Note: the PDK is modified. The flow below ran on IHP SG13G2 with a modified .lib file, in which the cells' delays, pin capacitances and power were randomly rescaled. The results are therefore not those of the original IHP SG13G2. The other PDK files (.lef, .gds, wire RC) are unchanged.

$ cat config.mk
export PLATFORM = ihp-sg13g2
export DESIGN_NAME = dsp_systolic_dot_ctrl
export DESIGN_NICKNAME = d
export VERILOG_FILES = /design/src/rtl/dsp_systolic_dot_ctrl.sv
export SDC_FILE = /design/constraint.sdc
export NUM_CORES = 1
export LEC_CHECK = 0
export BUFFER_PORTS_ARGS = -buffer_cell sg13g2_buf_2
export CORE_AREA = 24 24 398 401
export CTS_CLUSTER_DIAMETER = 80
export DETAILED_ROUTE_END_ITERATION = 12
export DIE_AREA = 0 0 422 425
export GPL_TIMING_DRIVEN = 0
export LIB_FILES = /design/modified/sg13g2_stdcell_typ_1p20V_25C.lib
export SYNTH_ARGS = -nofsm -noshare
export SYNTH_HDL_FRONTEND = slang
export SYNTH_SLANG_ARGS = --single-unit
$ cat constraint.sdc
create_clock -name clk -period 2.45 [get_ports clk]
set_clock_uncertainty 0.05 [all_clocks]
set_input_delay 0.245 -clock clk [delete_from_list [all_inputs] [get_ports clk]]
set_output_delay 0.245 -clock clk [all_outputs]
set_load 0.005 [all_outputs]
$ cat src/rtl/dsp_systolic_dot_ctrl.sv
// Job controller for a systolic dot-product datapath: feeds operand chunks, tracks
// in-flight products and accumulates the chain results into one job result.
module dsp_systolic_dot_ctrl #(
    parameter int unsigned NUM            = 10,
    parameter int unsigned AX_WIDTH       = 27,
    parameter int unsigned AY_WIDTH       = 27,
    parameter int unsigned RESULT_A_WIDTH = 64,
    parameter int unsigned DP_LATENCY     = 3,
    parameter int unsigned LEN_WIDTH      = 8,
    parameter int unsigned ACC_WIDTH      = 72
) (
    input  logic                      clk,
    input  logic                      rst_n,
    input  logic                      start,
    input  logic [LEN_WIDTH-1:0]      len,
    input  logic                      abort,
    output logic                      busy,
    input  logic                      in_valid,
    output logic                      in_ready,
    input  logic [NUM*AX_WIDTH-1:0]   in_ax,
    input  logic [NUM*AY_WIDTH-1:0]   in_ay,
    output logic [NUM*AX_WIDTH-1:0]   dp_ax,
    output logic [NUM*AY_WIDTH-1:0]   dp_ay,
    input  logic [RESULT_A_WIDTH-1:0] dp_result,
    output logic                      out_valid,
    input  logic                      out_ready,
    output logic [ACC_WIDTH-1:0]      out_result
);

    localparam int unsigned AXW = NUM * AX_WIDTH;
    localparam int unsigned AYW = NUM * AY_WIDTH;
    localparam int unsigned VW  = DP_LATENCY + 1;

    if (ACC_WIDTH < RESULT_A_WIDTH + LEN_WIDTH) begin : g_acc_width_check
        $error("ACC_WIDTH must be at least RESULT_A_WIDTH+LEN_WIDTH");
    end

    typedef enum logic [1:0] {
        IDLE  = 2'd0,
        RUN   = 2'd1,
        DRAIN = 2'd2,
        DONE  = 2'd3
    } state_t;

    state_t               state_q, state_d;
    logic [LEN_WIDTH-1:0] cnt_q, cnt_d;
    logic [VW-1:0]        vld_q, vld_d;
    logic [ACC_WIDTH-1:0] acc_q, acc_d;
    logic [AXW-1:0]       dp_ax_d;
    logic [AYW-1:0]       dp_ay_d;
    logic                 busy_d;
    logic                 in_ready_d;
    logic                 out_valid_d;
    logic                 xfer_c;

    // Next-state, counter, valid pipe and accumulator; abort overrides everything.
    always_comb begin
        state_d     = state_q;
        cnt_d       = cnt_q;
        acc_d       = acc_q;
        dp_ax_d     = '0;
        dp_ay_d     = '0;
        xfer_c      = in_valid && in_ready && !abort;
        vld_d       = {vld_q[VW-2:0], xfer_c};

        // The tap lines up with the datapath result of the chunk injected DP_LATENCY+1 ago.
        if (vld_q[VW-1]) begin
            acc_d = acc_q + ACC_WIDTH'(dp_result);
        end

        if (xfer_c) begin
            dp_ax_d = in_ax;
            dp_ay_d = in_ay;
            cnt_d   = cnt_q - LEN_WIDTH'(1);
        end

        case (state_q)
            IDLE: begin
                if (start) begin
                    cnt_d   = len;
                    acc_d   = '0;
                    state_d = (len == '0) ? DONE : RUN;
                end
            end
            RUN: begin
                if (xfer_c && (cnt_q == LEN_WIDTH'(1))) begin
                    state_d = DRAIN;
                end
            end
            DRAIN: begin
                // Only the tap left means the final add happens on this edge.
                if (vld_q[VW-2:0] == '0) begin
                    state_d = DONE;
                end
            end
            DONE: begin
                if (out_valid && out_ready) begin
                    state_d = IDLE;
                end
            end
            default: state_d = IDLE;
        endcase

        if (abort) begin
            state_d = IDLE;
            cnt_d   = '0;
            vld_d   = '0;
            acc_d   = '0;
            dp_ax_d = '0;
            dp_ay_d = '0;
        end

        busy_d      = (state_d != IDLE);
        in_ready_d  = (state_d == RUN);
        out_valid_d = (state_d == DONE);
    end

    // State register.
    always_ff @(posedge clk or negedge rst_n) begin
        if (!rst_n) begin
            state_q <= IDLE;
        end else begin
            state_q <= state_d;
        end
    end

    // Datapath and output registers.
    always_ff @(posedge clk or negedge rst_n) begin
        if (!rst_n) begin
            cnt_q     <= '0;
            vld_q     <= '0;
            acc_q     <= '0;
            dp_ax     <= '0;
            dp_ay     <= '0;
            busy      <= 1'b0;
            in_ready  <= 1'b0;
            out_valid <= 1'b0;
        end else begin
            cnt_q     <= cnt_d;
            vld_q     <= vld_d;
            acc_q     <= acc_d;
            dp_ax     <= dp_ax_d;
            dp_ay     <= dp_ay_d;
            busy      <= busy_d;
            in_ready  <= in_ready_d;
            out_valid <= out_valid_d;
        end
    end

    assign out_result = acc_q;

endmodule

$ cat ihp-sg13g2_excerpts/config.mk
# From ihp-sg13g2/config.mk (excerpt)
# The design's config.mk overrides what is set with ?=.
export DONT_USE_CELLS += \
sg13g2_lgcp_1 \
sg13g2_sighold \
sg13g2_slgcp_1 \
sg13g2_dfrbp_2
export IO_PLACER_V ?= Metal2
export IO_PLACER_H ?= Metal3
export MIN_ROUTING_LAYER    ?= Metal2
export MAX_ROUTING_LAYER    ?= Metal5
$ cat ihp-sg13g2_excerpts/tech.lef
# From ihp-sg13g2/lef/sg13g2_tech.lef (excerpt)
LAYER Metal1
  TYPE ROUTING ;
  DIRECTION HORIZONTAL ;
  PITCH 0.42 ;
  WIDTH 0.16 ;
END Metal1
LAYER Metal2
  TYPE ROUTING ;
  DIRECTION VERTICAL ;
  PITCH 0.48 ;
  WIDTH 0.20 ;
END Metal2
LAYER Metal3
  TYPE ROUTING ;
  DIRECTION HORIZONTAL ;
  PITCH 0.42 ;
  WIDTH 0.20 ;
END Metal3
LAYER Metal4
  TYPE ROUTING ;
  DIRECTION VERTICAL ;
  PITCH 0.48 ;
  WIDTH 0.20 ;
END Metal4
LAYER Metal5
  TYPE ROUTING ;
  DIRECTION HORIZONTAL ;
  PITCH 0.42 ;
  WIDTH 0.20 ;
END Metal5
# From ihp-sg13g2/lef/sg13g2_stdcell.lef (excerpt)
SITE CoreSite
  CLASS CORE ;
  SIZE 0.48 BY 3.78 ;
END CoreSite
$ cat ihp-sg13g2_excerpts/setRC.tcl
# From ihp-sg13g2/setRC.tcl (excerpt)
# kohm/um and pF/um, for estimates until the routed wires are extracted.
set_layer_rc -layer Metal2 -resistance 2.53519E-03 -capacitance 1.69121E-04
set_layer_rc -layer Metal3 -resistance 1.54329E-03 -capacitance 1.82832E-04
set_layer_rc -layer Metal4 -resistance 6.31424E-04 -capacitance 1.66454E-04
set_layer_rc -layer Metal5 -resistance 6.84051E-04 -capacitance 8.57431E-05
set_wire_rc -signal -resistance 2.07259E-03 -capacitance 1.73072E-04
set_wire_rc -clock -resistance 2.48603E-03 -capacitance 1.44812E-04
$ cat ihp-sg13g2_excerpts/modified/cells.lib
/* modified .lib: these are not the original PDK's values */
/* Excerpt of the modified library that the flow read. Cells: for some kinds of gate, the type with
   the most total area after synthesis of the first run. It also covers part of the worst setup path
   after synthesis of the first run. Delay tables are given for some arcs of that path, cut to the
   rows and columns near its slews and loads. Where several tables fit an arc's edges, the slowest
   sets its delay; tables that set no delay on this path are left out. Further tables are examples,
   with their first few index points only. Everything else is left out. */
/* /design/modified/sg13g2_stdcell_typ_1p20V_25C.lib (modified) */
library (sg13g2_stdcell_typ_1p20V_25C) {
  delay_model : table_lookup;
  capacitive_load_unit (1,pf);
  leakage_power_unit : "1pW";
  time_unit : "1ns";
  voltage_unit : "1V";
  nom_voltage : 1.2;
  power_lut_template (POWER_7x7ds1) {
    variable_1 : input_transition_time;
    variable_2 : total_output_net_capacitance;
  }
  lu_table_template (TIMING_DELAY_7x7ds1) {
    variable_1 : input_net_transition;
    variable_2 : total_output_net_capacitance;
  }
  power_lut_template (passive_POWER_7x1ds1) {
    variable_1 : input_transition_time;
  }
  cell (sg13g2_a21o_1) {
    area : 12.7008;
    pin (X) {
      direction : "output";
      function : "((A1*A2)+B1)";
      timing () {
        related_pin : "A2";
        timing_sense : positive_unate;
        timing_type : combinational;
        when : "!B1";
        cell_rise (TIMING_DELAY_7x7ds1) {
          index_1 ("0.0186, 0.0966, 0.174");
          index_2 ("0.001, 0.0234");
          values ( \
            "0.0940069, 0.172359", \
            "0.130881, 0.209703", \
            "0.15781, 0.237847" \
          );
        }
      }
    }
    pin (A1) {
      direction : "input";
      capacitance : 0.00298934;
    }
    pin (A2) {
      direction : "input";
      capacitance : 0.00308807;
    }
    pin (B1) {
      direction : "input";
      capacitance : 0.00289479;
    }
  }
  cell (sg13g2_a21oi_1) {
    area : 9.072;
    cell_leakage_power : 54.949;
    pin (Y) {
      direction : "output";
      function : "!((A1*A2)+B1)";
    }
    pin (A1) {
      direction : "input";
      capacitance : 0.00331531;
    }
    pin (A2) {
      direction : "input";
      capacitance : 0.00335444;
    }
    pin (B1) {
      direction : "input";
      capacitance : 0.00316612;
    }
  }
  cell (sg13g2_and2_1) {
    area : 9.072;
    cell_leakage_power : 75.6855;
    pin (X) {
      direction : "output";
      function : "(A*B)";
      internal_power () {
        related_pin : "B";
        rise_power (POWER_7x7ds1) {
          index_1 ("0.0186, 0.0966");
          index_2 ("0.001, 0.0234");
          values ( \
            "0.00413207, 0.00434489", \
            "0.0040017, 0.00419221" \
          );
        }
      }
    }
    pin (A) {
      direction : "input";
      capacitance : 0.00259341;
    }
    pin (B) {
      direction : "input";
      capacitance : 0.00258684;
    }
  }
  cell (sg13g2_and4_1) {
    area : 14.5152;
    pin (X) {
      direction : "output";
      function : "(A*B*C*D)";
      timing () {
        related_pin : "C";
        timing_sense : positive_unate;
        timing_type : combinational;
        cell_rise (TIMING_DELAY_7x7ds1) {
          index_1 ("0.0186, 0.0966, 0.174");
          index_2 ("0.001, 0.0234");
          values ( \
            "0.124823, 0.201381", \
            "0.150866, 0.22769", \
            "0.170716, 0.248596" \
          );
        }
      }
    }
    pin (A) {
      direction : "input";
      capacitance : 0.00241717;
    }
    pin (B) {
      direction : "input";
      capacitance : 0.00254571;
    }
    pin (C) {
      direction : "input";
      capacitance : 0.00254101;
    }
    pin (D) {
      direction : "input";
      capacitance : 0.00254913;
    }
  }
  cell (sg13g2_buf_1) {
    area : 7.2576;
    cell_leakage_power : 83.8409;
    pin (X) {
      direction : "output";
      function : "A";
    }
    pin (A) {
      direction : "input";
      capacitance : 0.00248973;
    }
  }
  cell (sg13g2_buf_8) {
    area : 23.5872;
    pin (X) {
      direction : "output";
      function : "A";
      timing () {
        related_pin : "A";
        timing_sense : positive_unate;
        timing_type : combinational;
        cell_rise (TIMING_DELAY_7x7ds1) {
          index_1 ("0.0186, 0.0966");
          index_2 ("0.001, 0.1872");
          values ( \
            "0.0530769, 0.122275", \
            "0.0889946, 0.15931" \
          );
        }
      }
    }
    pin (A) {
      direction : "input";
      capacitance : 0.00942236;
    }
  }
  cell (sg13g2_dfrbpq_1) {
    area : 48.9888;
    cell_leakage_power : 214.417;
    pin (Q) {
      direction : "output";
      function : "IQ";
      timing () {
        related_pin : "CLK";
        timing_sense : non_unate;
        timing_type : rising_edge;
        cell_rise (TIMING_DELAY_7x7ds1) {
          index_1 ("0.0186, 0.0966");
          index_2 ("0.001, 0.0234, 0.039");
          values ( \
            "0.112545, 0.15952, 0.190708", \
            "0.139596, 0.186985, 0.218256" \
          );
        }
      }
    }
    pin (CLK) {
      direction : "input";
      capacitance : 0.00337901;
      internal_power () {
        rise_power (passive_POWER_7x1ds1) {
          index_1 ("0.0186, 0.0966, 0.174");
          values ( \
            "0.0109363, 0.0105539, 0.01058" \
          );
        }
      }
    }
    pin (D) {
      direction : "input";
      capacitance : 0.00173194;
    }
    pin (RESET_B) {
      direction : "input";
      capacitance : 0.00620573;
    }
    ff (IQ,IQN) {
      clear : "RESET_B'";
      clocked_on : "CLK";
      next_state : "D";
    }
  }
  cell (sg13g2_inv_1) {
    area : 5.4432;
    cell_leakage_power : 39.062;
    pin (Y) {
      direction : "output";
      function : "!(A)";
      timing () {
        related_pin : "A";
        timing_sense : negative_unate;
        timing_type : combinational;
        cell_rise (TIMING_DELAY_7x7ds1) {
          index_1 ("0.0186, 0.0966");
          index_2 ("0.001, 0.0234, 0.039");
          values ( \
            "0.0183026, 0.0755582, 0.114042", \
            "0.0354517, 0.113367, 0.153384" \
          );
        }
      }
    }
    pin (A) {
      direction : "input";
      capacitance : 0.00301082;
    }
  }
  cell (sg13g2_mux2_1) {
    area : 18.144;
    cell_leakage_power : 174.901;
    pin (X) {
      direction : "output";
      function : "(!S*A0)+(S*A1)";
      timing () {
        related_pin : "S";
        timing_sense : negative_unate;
        timing_type : combinational;
        when : "(A0 * !A1)";
        cell_fall (TIMING_DELAY_7x7ds1) {
          index_1 ("0.0966, 0.174");
          index_2 ("0.001, 0.0234");
          values ( \
            "0.118674, 0.164218", \
            "0.133354, 0.178816" \
          );
        }
      }
    }
    pin (A0) {
      direction : "input";
      capacitance : 0.00316983;
    }
    pin (A1) {
      direction : "input";
      capacitance : 0.00328846;
    }
    pin (S) {
      direction : "input";
      capacitance : 0.00575735;
    }
  }
  cell (sg13g2_nand2_1) {
    area : 7.2576;
    cell_leakage_power : 41.4353;
    pin (Y) {
      direction : "output";
      function : "!(A*B)";
    }
    pin (A) {
      direction : "input";
      capacitance : 0.00268391;
    }
    pin (B) {
      direction : "input";
      capacitance : 0.00276965;
    }
  }
  cell (sg13g2_nand4_1) {
    area : 10.8864;
    pin (Y) {
      direction : "output";
      function : "!(A*B*C*D)";
      timing () {
        related_pin : "A";
        timing_sense : negative_unate;
        timing_type : combinational;
        cell_rise (TIMING_DELAY_7x7ds1) {
          index_1 ("0.0186, 0.0966, 0.174");
          index_2 ("0.001, 0.0234");
          values ( \
            "0.0196232, 0.0653417", \
            "0.0378182, 0.0964786", \
            "0.0468516, 0.121308" \
          );
        }
      }
    }
    pin (A) {
      direction : "input";
      capacitance : 0.00267006;
    }
    pin (B) {
      direction : "input";
      capacitance : 0.00279962;
    }
    pin (C) {
      direction : "input";
      capacitance : 0.00281704;
    }
    pin (D) {
      direction : "input";
      capacitance : 0.00278939;
    }
  }
  cell (sg13g2_nor2_1) {
    area : 7.2576;
    cell_leakage_power : 55.5587;
    pin (Y) {
      direction : "output";
      function : "!(A+B)";
      internal_power () {
        related_pin : "B";
        rise_power (POWER_7x7ds1) {
          index_1 ("0.0186, 0.0966, 0.174");
          index_2 ("0.001, 0.0234");
          values ( \
            "0.00178203, 0.00211535", \
            "0.00171549, 0.00191327", \
            "0.00183842, 0.00189563" \
          );
        }
      }
    }
    pin (A) {
      direction : "input";
      capacitance : 0.00349678;
    }
    pin (B) {
      direction : "input";
      capacitance : 0.00335692;
    }
  }
  cell (sg13g2_nor2b_1) {
    area : 9.072;
    pin (Y) {
      direction : "output";
      function : "!(A+!B_N)";
      timing () {
        related_pin : "B_N";
        timing_sense : positive_unate;
        timing_type : combinational;
        cell_rise (TIMING_DELAY_7x7ds1) {
          index_1 ("0.0186, 0.0966");
          index_2 ("0.001, 0.0234");
          values ( \
            "0.0769229, 0.217423", \
            "0.112809, 0.253574" \
          );
        }
      }
    }
    pin (A) {
      direction : "input";
      capacitance : 0.003362;
    }
    pin (B_N) {
      direction : "input";
      capacitance : 0.00260582;
    }
  }
  cell (sg13g2_o21ai_1) {
    area : 9.072;
    cell_leakage_power : 60.7872;
    pin (Y) {
      direction : "output";
      function : "!((A1+A2)*B1)";
      timing () {
        related_pin : "A2";
        timing_sense : negative_unate;
        timing_type : combinational;
        cell_fall (TIMING_DELAY_7x7ds1) {
          index_1 ("0.0186, 0.0966, 0.174");
          index_2 ("0.001, 0.0234, 0.039");
          values ( \
            "0.026346, 0.0895609, 0.132566", \
            "0.041919, 0.113056, 0.156617", \
            "0.0504318, 0.132427, 0.178053" \
          );
        }
      }
    }
    pin (A1) {
      direction : "input";
      capacitance : 0.00384357;
    }
    pin (A2) {
      direction : "input";
      capacitance : 0.00380828;
    }
    pin (B1) {
      direction : "input";
      capacitance : 0.00365898;
    }
  }
  cell (sg13g2_or2_1) {
    area : 9.072;
    cell_leakage_power : 70.0859;
    pin (X) {
      direction : "output";
      function : "(A+B)";
      timing () {
        related_pin : "A";
        timing_sense : positive_unate;
        timing_type : combinational;
        cell_rise (TIMING_DELAY_7x7ds1) {
          index_1 ("0.0186, 0.0966, 0.174");
          index_2 ("0.001, 0.0234, 0.039");
          values ( \
            "0.045657, 0.0990962, 0.134277", \
            "0.0757596, 0.129623, 0.164846", \
            "0.0951726, 0.14974, 0.18493" \
          );
        }
      }
    }
    pin (A) {
      direction : "input";
      capacitance : 0.00286375;
    }
    pin (B) {
      direction : "input";
      capacitance : 0.00266466;
    }
  }
  cell (sg13g2_xnor2_1) {
    area : 14.5152;
    cell_leakage_power : 112.965;
    pin (Y) {
      direction : "output";
      function : "!(A^B)";
      timing () {
        related_pin : "A";
        timing_sense : non_unate;
        timing_type : combinational;
        cell_rise (TIMING_DELAY_7x7ds1) {
          index_1 ("0.0186, 0.0966");
          index_2 ("0.001, 0.0234, 0.039");
          values ( \
            "0.0543961, 0.186415, 0.276347", \
            "0.0819378, 0.218583, 0.308879" \
          );
        }
      }
    }
    pin (A) {
      direction : "input";
      capacitance : 0.00663371;
    }
    pin (B) {
      direction : "input";
      capacitance : 0.00600421;
    }
  }
}
The following results are with the modified .lib, not the original.
# Cells and area after synthesis of the first run, for the excerpt's cell types
synth_cell_usage:
  columns: ["cell", "n", "area_um2"]
  rows:
  - ["dfrbpq_1", 629, 30814.0]
  - ["and2_1", 570, 5171.0]
  - ["nor2_1", 185, 1342.7]
  - ["xnor2_1", 86, 1248.3]
  - ["buf_1", 145, 1052.4]
  - ["o21ai_1", 91, 825.6]
  - ["nand2_1", 108, 783.8]
  - ["a21oi_1", 83, 753.0]
  - ["a21o_1", 24, 304.8]
  - ["inv_1", 56, 304.8]
  - ["nand4_1", 23, 250.4]
  - ["or2_1", 24, 217.7]
  - ["buf_8", 9, 212.3]
  - ["nor2b_1", 19, 172.4]
  - ["mux2_1", 6, 108.9]
  - ["and4_1", 4, 58.1]
  - ["types not in the excerpt (19)", 343, 4007.4]
  - ["total", 2405, 47627.4]

# Cell delays on the worst setup path before layout of the first run
# No wires, ideal clock.
synth_path_start:
  path_kind: "input to register"
  port_arrival_ns: 0.2450
synth_path_arcs:
  columns: ["cell", "arc", "edges", "input_slew_ns", "load_cap_pF", "cell_delay_ns"]
  rows:
  - ["buf_8", "A -> X", "rise -> rise", 0.0000, 0.0300, 0.0552]
  - ["nor2_1", "A -> Y", "rise -> fall", 0.0262, 0.0065, 0.0437]
  - ["a221oi_1", "A2 -> Y", "fall -> rise", 0.0344, 0.0031, 0.1596]
  - ["a21o_1", "A2 -> X", "rise -> rise", 0.1223, 0.0055, 0.1558]
  - ["nor2b_1", "B_N -> Y", "rise -> rise", 0.0445, 0.0157, 0.1813]
  - ["nand2b_1", "A_N -> Y", "rise -> rise", 0.1580, 0.0040, 0.0800]
  - ["o21ai_1", "A2 -> Y", "rise -> fall", 0.0281, 0.0091, 0.0515]
  - ["a21o_2", "A2 -> X", "fall -> fall", 0.0495, 0.0093, 0.1693]
  - ["a21o_1", "A1 -> X", "fall -> fall", 0.0447, 0.0093, 0.1394]
  - ["buf_8", "A -> X", "fall -> fall", 0.0508, 0.0180, 0.0802]
  - ["nand4_1", "A -> Y", "fall -> rise", 0.0223, 0.0026, 0.0238]
  - ["and4_1", "C -> X", "rise -> rise", 0.0320, 0.0029, 0.1359]
  - ["buf_2", "A -> X", "rise -> rise", 0.0356, 0.0128, 0.0783]
  - ["a22oi_1", "A1 -> Y", "rise -> fall", 0.0366, 0.0028, 0.0663]
  - ["buf_2", "A -> X", "fall -> fall", 0.0566, 0.0122, 0.0892]
  - ["nor3_1", "C -> Y", "fall -> rise", 0.0314, 0.0058, 0.1095]
  - ["mux2_1", "S -> X", "rise -> fall", 0.1226, 0.0017, 0.1251]
synth_capture:
  arrival_time_ns: 1.9890
  required_time_ns: 2.3147
  path_slack_ns: 0.3256

The following results are with the modified .lib, not the original.
==> run_results.csv, run 1 <==
group,metric,value,unit
placed_design,detailed_place.area,0.0597,mm^2
synth,ys.flop_type,"dfrbpq_1",
synth,ys_types,35,
timing,timing_max_transition_violations_final,0,
outcome,status,"complete, but fails checks",
timing,final.setup.tns,0,ps
placed_design,place_ws,-582,ps
floorplanning,die-area,0.179,mm^2
critical_path,timing.reg2reg.setup_slack,90,ps
synth,synth.most_common_cell,"dfrbpq_1",
placed_design,port_buffers,1177,
grt,grt.overflow.total,0,
power_and_ir_drop,power_density,343,mW/mm^2
critical_path,worst-endpoint-arrival,2560,ps
critical_path,crit_fanout,6,
synth,ys_top_cells_by_count,"dfrbpq_1 (629), and2_1 (570), nor2_1 (185)",
floorplanning,die_x,422,um
synth,syn_avg_cell_area,19.8,um^2
drt,post_drt_via_cell_ratio,6.08,
timing,timing_hold_violations_final,0,
synth,synthesis.instances,2405,
power_and_ir_drop,total_leakage_power,3140,nW
critical_path,critical_path.endpoint_type,"flop",
timing,min_period_over_period,0.964,
synth,synth-seq-cells,629,
synth,cell_types_occupying_the_most_area_after_synthesis,"dfrbpq_1 (65%), and2_1 (11%), nor2_1 (2.8%)",
critical_path,kind_of_start_point_of_the_critical_path,"flop",
floorplanning,placement_rows,99,
clock_network,ctsLongestPathBuffers,3,
cells_and_area,final_cell_area,0.0739,mm^2
critical_path,path_delay_family,"compound AO/OA/AOI/OAI gates",
drt,drt_drc_violations_left,0,
drt,route.layer.metal2.wl,102000,um
clock_network,cts_made_buffers,102,
floorplanning,floorplan.io_pins,1233,
grt,grt_max_degree,17,
run,count_of_maximum_capacitance_violations,0,
cells_and_area,layout.filler_cells,7233,
timing,rsz0062_at_grt,"yes",
outcome,failed_checks,"fanout limit",
drt,detailedRoute.firstPassIterationCount,5,
power_and_ir_drop,worst_ir_drop_vdd,10.5,mV
drt,finalWirelength,213000,um
drt,initialDrtViolationCount,2448,
clock_network,cts_tree,"built",
timing,setup_violations,0,
grt,vias_in_the_first_global_route,26100,
synth,synth_top_area_cell,"dfrbpq_1",
grt,grt_antenna_before_repair,24,
timing,fanout_violations,1,
clock_network,path_clk_slew,30,ps
synth,post_syn_area,0.0476,mm^2
timing,timing.fmax,423,MHz
critical_path,critPathBufInv,4,
timing,finalWorstPathRequiredPeriod,2360,ps
floorplanning,initial_core_util,0.340,
cells_and_area,area_growth,55.2,%
cells_and_area,final_layout_size_suffix_gt1_frac,0.315,
clock_network,cts_root_buf,"buf_16",
drt,route.metal4.wl,15500,um
clock_network,worst_skew_pair.late_latency,340,ps
timing,relSlewSlack,0.830,
critical_path,cp.required,2640,ps
timing,worst-slew-pin-transition,427,ps
critical_path,crit_path_top_delay_cell,"o21ai_1",
timing,final_critical_path_setup_slack,87.2,ps
placed_design,detailed_placement_hpwl,163000,um
drt,route.vias.total,27100,
floorplanning,floorplan.die.height,425,um
critical_path,timing_worst_setup_path_type,"reg2reg",
placed_design,globalplace.congestion,0.707,
synth,yosysSeqAreaShare,0.647,
clock_network,cts.sinks,629,
hold_path,hold_class,"in2reg",
synth,yosys_warnings,1,
grt,grt_pass1_wl,275000,um
critical_path,crit_chain,"buf_4 -> and2_1 -> buf_2 -> a221oi_1 -> a21oi_1 -> nand4_1 -> nand4_1 -> o21ai_1 -> a21o_2 -> a21o_1 -> buf_8 -> a21oi_1 -> or4_1 -> buf_4 -> a22oi_1 -> xnor2_1 -> nor2_1",
drt,ant_nets,0,
drt,post_drt_wl_per_cell,47.9,um
drt,metal3_length,94000,um
floorplanning,placeableCoreArea,0.140,mm^2
grt,gr-usage-all-layers,0.146,
clock_network,deepest_level_of_the_cts_h_tree,4,
critical_path,max_incr_delay_on_cp,210,ps
floorplanning,well_tap_count,0,
cells_and_area,num-nets-final,5038,
synth,synth_top_area_share,0.647,
synth,syn_nets,3023,
==> layout make-up <==
type / count / area, um^2 / area share
multi-input combinational: 1496 / 14500 / 0.197
sequential: 629 / 30800 / 0.417
inverter: 56 / 305 / 0.00412
clock buffer: 115 / 5220 / 0.0706
clock inverter: 14 / 143 / 0.00194
buffer: 224 / 1980 / 0.0268
timing repair buffer: 1911 / 20900 / 0.282
antenna: 15 / 81.6 / 0.00110
==> stage by stage <==
step                cells  hold WS [ps]  power (W)   util
finish               4460          36.8     0.0254  0.528
global route         4459          23.5     0.0258  0.528
CTS                  4432         0.403     0.0251  0.526
detailed placement   3778           170     0.0153  0.427
global placement     3582           164     0.0155  0.417
floorplan            2405           157     0.0145      -
==> kinds of logic (layout without fill, tap and decap cells) <==
logic type      after synthesis  in the layout  synth area share
simple gates               1090           1090             0.203
flops                       629            629             0.647
buf+inv                     280           2320            0.0480
compound gates              243            243            0.0521
xor+xnor                    157            157            0.0478
mux                           6              6           0.00229
other cells                   0             15                 0
==> report_power, final <==
part           total, W  internal [W]  switching, W
Combinational   0.00169      0.000795      0.000899
Clock           0.00963       0.00569       0.00393
Sequential       0.0141        0.0140     0.0000545
Total            0.0254        0.0205       0.00488
==> what timing repair did <==
action	in CTS	in global routing
pin swaps	0	3
gates resized for setup	2	4
hold buffers	525	8
setup buffers	0	5
endpoints found under the hold margin	525	8
endpoints found under the setup margin	19	18
==> registers in the layout (all words and copies together), names as in the netlist <==
| name | cells |
|---|---|
| out_result | 72 |
| state_q | 2 |
| vld_q | 4 |
| out_valid | 1 |
| dp_ay | 270 |
| busy | 1 |
| cnt_q | 8 |
| dp_ax | 270 |
| in_ready | 1 |
==> path summary, 6_finish.rpt <==
check / from / depth (start not counted) / to
max in group asynchronous: rst_n / 7 / dp_ay[240]
min in group asynchronous: rst_n / 3 / dp_ay[16]
min: in_ay[68] / 2 / dp_ay[68]
max reg2reg: out_result[0] / 17 / out_result[66]
max: out_result[0] / 17 / out_result[66]
min reg2reg: vld_q[1] / 1 / vld_q[2]
==> metal layers <==
metal   vias to the layer above  part of all wire  track usage
Metal1                    12200                 -            -
Metal3                     1433              0.44        0.231
Metal5                        -            0.0073      0.00216
Metal4                       88             0.072       0.0182
Metal2                    13300              0.48        0.343
==> placed cells by master (no fill, tap or decap), types with 6 or more instances in the layout <==
| cell type | Yosys | layout |
|---|---|---|
| nor2_1 | 185 | 184 |
| buf_16 | 0 | 115 |
| a21o_1 | 24 | 24 |
| o21ai_1 | 91 | 91 |
| nand3_1 | 44 | 44 |
| nand4_1 | 23 | 23 |
| xnor2_1 | 86 | 86 |
| inv_4 | 0 | 7 |
| nor2b_1 | 19 | 18 |
| nor3_1 | 25 | 25 |
| inv_1 | 56 | 59 |
| a22oi_1 | 15 | 15 |
| buf_4 | 15 | 16 |
| buf_1 | 145 | 342 |
| nor4_1 | 15 | 15 |
| or3_1 | 13 | 13 |
| nand3b_1 | 10 | 10 |
| mux2_1 | 6 | 6 |
| a21oi_1 | 83 | 83 |
| a221oi_1 | 26 | 26 |
| xor2_1 | 71 | 71 |
| antennanp | 0 | 15 |
| nand2b_1 | 25 | 25 |
| dfrbpq_1 | 629 | 629 |
| and3_1 | 13 | 13 |
| buf_2 | 55 | 1235 |
| dlygate4sd3_1 | 0 | 533 |
| buf_8 | 9 | 9 |
| or2_1 | 24 | 24 |
| and2_1 | 570 | 570 |
| nand2_1 | 108 | 108 |
Power figures use the tool's default switching activity.
==> inputs of run 2 (changes only) <==
CORE_AREA = 24 24 394 397   (was 24 24 398 401)
CTS_BUF_LIST = sg13g2_buf_8   (was default)
DIE_AREA = 0 0 418 421   (was 0 0 422 425)
The following results are with the modified .lib, not the original.
==> run_results.csv, run 2 (synthesis results as in run 1) <==
group,metric,value,unit
outcome,status,"complete, but fails checks",
outcome,failed_checks,"fanout limit",
hold_path,hold_class,"in2reg",
floorplanning,well_tap_count,0,
drt,post_drt_via_cell_ratio,5.98,
timing,timing_hold_violations_final,0,
clock_network,cts_root_buf,"buf_8",
timing,final.setup.tns,0,ps
floorplanning,placeableCoreArea,0.137,mm^2
drt,initialDrtViolationCount,2449,
cells_and_area,final_core_util,0.524,
clock_network,cts.sinks,629,
cells_and_area,num-nets-final,5061,
run,count_of_maximum_capacitance_violations,0,
grt,grt_pass1_wl,271000,um
floorplanning,die_x,418,um
drt,post_drt_wl_per_cell,46.1,um
power_and_ir_drop,power_density,305,mW/mm^2
drt,detailedRoute.firstPassIterationCount,5,
grt,vias_in_the_first_global_route,26300,
critical_path,cp_common_cell,"buf_1",
grt,grt.overflow.total,0,
grt,grt_antenna_before_repair,17,
cells_and_area,layout.filler_cells,7155,
clock_network,deepest_level_of_the_cts_h_tree,4,
clock_network,ctsLongestPathBuffers,3,
power_and_ir_drop,total_leakage_power,3060,nW
clock_network,path_clk_slew,40,ps
clock_network,cts_tree,"built",
timing,setup_violations,0,
critical_path,worst-endpoint-arrival,2650,ps
timing,timing_max_transition_violations_final,0,
clock_network,worst_skew_pair.late_latency,390,ps
drt,route.metal4.wl,12100,um
cells_and_area,area_growth,50.6,%
placed_design,detailed_placement_hpwl,161000,um
clock_network,cts_made_buffers,102,
grt,gr-usage-all-layers,0.146,
timing,fanout_violations,1,
grt,grt_max_degree,17,
critical_path,crit_path_top_delay_cell,"dlygate4sd3_1",
cells_and_area,layout_common_cells,"buf_2 (1235), dfrbpq_1 (629), and2_1 (570)",
critical_path,timing_worst_setup_path_type,"in2reg",
timing,timing.fmax,416,MHz
timing,final_critical_path_setup_slack,44.6,ps
timing,relSlewSlack,0.840,
cells_and_area,layout.cells.most_common,"buf_2",
floorplanning,floorplan.io_pins,1233,
timing,finalWorstPathRequiredPeriod,2410,ps
critical_path,kind_of_start_point_of_the_critical_path,"primary input",
floorplanning,floorplan.die.height,421,um
cells_and_area,final_layout_size_suffix_gt1_frac,0.314,
floorplanning,placement_rows,98,
timing,min_period_over_period,0.982,
power_and_ir_drop,worst_ir_drop_vdd,5.43,mV
drt,metal3_length,92800,um
drt,finalWirelength,207000,um
floorplanning,die-area,0.176,mm^2
timing,worst-slew-pin-transition,402,ps
drt,route.layer.metal2.wl,101000,um
floorplanning,initial_core_util,0.348,
placed_design,place_ws,-247,ps
drt,drt_drc_violations_left,0,
critical_path,max_incr_delay_on_cp,350,ps
critical_path,critical_path.endpoint_type,"flop",
placed_design,globalplace.congestion,0.693,
critical_path,cp.required,2700,ps
drt,route.vias.total,26800,
drt,ant_nets,0,
placed_design,port_buffers,1177,
critical_path,crit_fanout,8,
critical_path,crit_chain,"dlygate4sd3_1 -> buf_4 -> xor2_1 -> nand4_1 -> buf_1 -> nor2_2 -> nand4_1 -> a21oi_1 -> o21ai_1 -> buf_1 -> buf_1 -> buf_1 -> buf_1 -> a21oi_2 -> o21ai_1 -> nor2_1 -> a22oi_1 -> mux2_1 -> xor2_1 -> nor2_1",
run 2: cell count changes in the layout (fill, tap and decap cells not counted), sizes merged:
cell and change:
dlygate4sd3 +22, buf -1, inv +3, antennanp -4
run 2: metrics by stage:
stage | instance area [um^2] | instances | power, W | hold slack (ps)
global route | 71700 | 4476 | 0.0223 | 11.5
detailed placement | 59700 | 3774 | 0.0153 | 166
floorplan | 47600 | 2405 | 0.0145 | 157
global placement | 58300 | 3582 | 0.0155 | 162
CTS | 71400 | 4447 | 0.0217 | 0.426
finish | 71800 | 4480 | 0.0219 | 49.0
run 2: worst max-delay path, delay by kind of cell:
family | cells | cell delay [ps]
buf+inv | 7 | 880
compound gates | 5 | 660
simple gates | 5 | 540
xor+xnor | 2 | 220
mux | 1 | 110
run 2: area by class of cell:
class	count	area, um^2	area share
flip-flops and latches	629	30800	0.429
multi-input cells	1496	14600	0.203
clock buffers	113	2670	0.0371
plain buffers	224	1980	0.0276
diodes	11	59.9	0.000834
repair buffers	1934	21200	0.296
inverters	56	305	0.00425
clock inverters	17	158	0.00220
run 2: final timing paths:
path                            cells past startpoint  slack [ps]      startpoint             end
max in group asynchronous                           8         750           rst_n      dp_ay[237]
worst max-delay path                               20          40   dp_result[33]  out_result[61]
worst min register to register                      1         170        vld_q[1]        vld_q[2]
worst max register to register                     17          90  out_result[12]  out_result[66]
worst min-delay path                                2          50      in_ay[129]      dp_ay[129]
min in group asynchronous                           3         590           rst_n      dp_ax[259]
run 2: routing by layer:
metal	share of wire	global-route usage
Metal3	0.45	0.238
Metal4	0.059	0.0122
Metal2	0.49	0.344
Metal5	0.0027	0.000439
run 2: what timing repair did:
| action | CTS | global route |
|---|---|---|
| hold endpoints to repair | 543 | 12 |
| hold buffers | 543 | 12 |
| setup buffers | 0 | 10 |
| resized for setup | 0 | 6 |
| setup endpoints to repair | 0 | 72 |
run 2: power breakdown:
part,total (W),switching [W],internal [W]
clock network,0.00615,0.00330,0.00286
registers,0.0140,0.0000494,0.0140
logic,0.00170,0.000887,0.000810
==> inputs of run 3 (changes only) <==
GPL_TIMING_DRIVEN = default   (was 0)
The following results are with the modified .lib, not the original.
==> run_results.csv, run 3 (synthesis results as in run 1) <==
group,metric,value,unit
critical_path,critPathBufInv,2,
clock_network,post-cts-setup-buffer-count,0,
clock_network,cts_root_buf,"buf_8",
cells_and_area,multi_input_comb_area,0.0145,mm^2
floorplanning,floorplan.die.height,421,um
cells_and_area,area_growth,48.4,%
clock_network,path_clk_slew,30,ps
grt,grt_pass1_wl,259000,um
floorplanning,die_x,418,um
floorplanning,floorplan.io_pins,1233,
floorplanning,die-area,0.176,mm^2
grt,vias_in_the_first_global_route,25800,
timing,setup_violations,0,
grt,top_usage_layer,"Metal2",
drt,drt_drc_violations_left,0,
floorplanning,placeableCoreArea,0.137,mm^2
grt,gr-usage-metal4,0.00978,
timing,final.setup.tns,0,ps
power_and_ir_drop,worst_ir_drop_vdd,7.74,mV
critical_path,kind_of_start_point_of_the_critical_path,"primary input",
outcome,status,"complete, but fails checks",
cells_and_area,layout.cells.most_common,"buf_2",
critical_path,worst-endpoint-arrival,2640,ps
timing,min_period_over_period,0.981,
drt,finalWirelength,197000,um
cells_and_area,stdcell_count,4371,
cells_and_area,sequential_cell_area,0.0308,mm^2
critical_path,critical_path.endpoint_type,"flop",
clock_network,cts.sinks,629,
placed_design,detailed_placement_hpwl,154000,um
floorplanning,initial_core_util,0.348,
critical_path,crit_chain,"dlygate4sd3_1 -> buf_2 -> xor2_1 -> nand4_1 -> nor2_2 -> nand4_1 -> a21oi_1 -> o21ai_1 -> a21o_2 -> a21o_1 -> a21oi_1 -> or4_1 -> a22oi_1 -> nor3_1 -> mux2_1",
grt,grt.overflow.total,0,
clock_network,cts_made_buffers,99,
floorplanning,placement_rows,98,
drt,initialDrtViolationCount,2142,
drt,ant_nets,0,
floorplanning,well_tap_count,0,
timing,worst-slew-pin-transition,467,ps
drt,post_drt_via_cell_ratio,5.99,
cells_and_area,final_layout_size_suffix_gt1_frac,0.317,
placed_design,detailed_place.area,0.0589,mm^2
placed_design,port_buffers,1232,
drt,detailedRoute.firstPassIterationCount,5,
run,count_of_maximum_capacitance_violations,0,
clock_network,cts_hold_buf,540,
timing,timing_hold_violations_final,0,
outcome,failed_checks,"fanout limit",
timing,rsz0062_at_grt,"no",
cells_and_area,final_cell_area,0.0707,mm^2
critical_path,timing.reg2reg.setup_slack,120,ps
timing,fanout_violations,1,
critical_path,crit_path_top_delay_cell,"dlygate4sd3_1",
timing,timing_max_transition_violations_final,0,
cells_and_area,layout.filler_cells,7236,
power_and_ir_drop,power_density,307,mW/mm^2
timing,finalWorstPathRequiredPeriod,2400,ps
hold_path,hold_class,"in2reg",
critical_path,crit_fanout,8,
clock_network,ctsLongestPathBuffers,3,
clock_network,deepest_level_of_the_cts_h_tree,4,
clock_network,ctsResizeCount,0,
critical_path,path_delay_family,"compound AO/OA/AOI/OAI gates",
grt,grt_antenna_before_repair,11,
critical_path,max_incr_delay_on_cp,330,ps
drt,post_drt_wl_per_cell,45.1,um
critical_path,timing_worst_setup_path_type,"in2reg",
cells_and_area,layout_common_cells,"buf_2 (1241), dfrbpq_1 (629), and2_1 (570)",
clock_network,cts_tree,"built",
timing,timing.fmax,416,MHz
grt,grt_max_degree,17,
clock_network,worst_skew_pair.late_latency,380,ps
drt,route.vias.total,26200,
placed_design,place.detailed.instances,3688,
cells_and_area,num-nets-final,4953,
timing,relSlewSlack,0.814,
critical_path,cp.required,2690,ps
grt,global_route.usage.metal2,0.328,
grt,gr-usage-all-layers,0.138,
grt,metal3_usage,0.224,
placed_design,globalplace.congestion,0.724,
power_and_ir_drop,total_leakage_power,3080,nW
run 3: cell type report:
| cell class | count | area share |
|---|---|---|
| sequential | 629 | 0.436 |
| timing repair buffer | 2053 | 0.314 |
| multi-input combinational | 1496 | 0.206 |
| clock buffer | 113 | 0.0377 |
| inverter | 56 | 0.00431 |
| clock inverter | 11 | 0.00144 |
| antenna | 13 | 0.00100 |
run 3: worst paths after layout:
path / endpoint / cells past startpoint / from
worst max-delay path: out_result[70] / 15 / dp_result[33]
worst min-delay path: dp_ay[38] / 2 / in_ay[38]
worst max register to register: out_result[65] / 13 / out_result[31]
worst min register to register: vld_q[1] / 1 / vld_q[0]
max in group asynchronous: dp_ay[152] / 5 / rst_n
min in group asynchronous: dp_ay[170] / 2 / rst_n
run 3: layer usage:
metal | share of wire | wire, um
Metal2 | 0.50 | 98000
Metal5 | 0.0025 | 493
Metal4 | 0.053 | 10500
Metal3 | 0.45 | 88100
run 3: power by group:
| part | switching [W] | total [W] | internal [W] |
|---|---|---|---|
| Sequential | 0.0000544 | 0.0140 | 0.0140 |
| Clock | 0.00316 | 0.00600 | 0.00284 |
| Combinational | 0.000850 | 0.00165 | 0.000803 |
run 3: worst register-to-register path, stage delays in order (launching register included):
cell and delay (ps):
dfrbpq_1 190, a21oi_2 100, o21ai_1 90, a21o_1 150, o21ai_1 40, a21oi_1 140, a221oi_1 230, a21o_2 230
a21o_1 210, a21oi_1 130, or4_1 230, a22oi_1 250, xnor2_1 150, nor2_1 50
run 3: stage by stage:
stage               total power (W)   util  hold WS (ps)  setup WS [ps]
finish                       0.0217  0.516          36.1           47.1
global route                 0.0221  0.516          1.10           6.27
CTS                          0.0215  0.515          3.32            179
detailed placement           0.0152  0.430           164           86.0
global placement             0.0152  0.430           160            114
floorplan                    0.0145      -           157            326
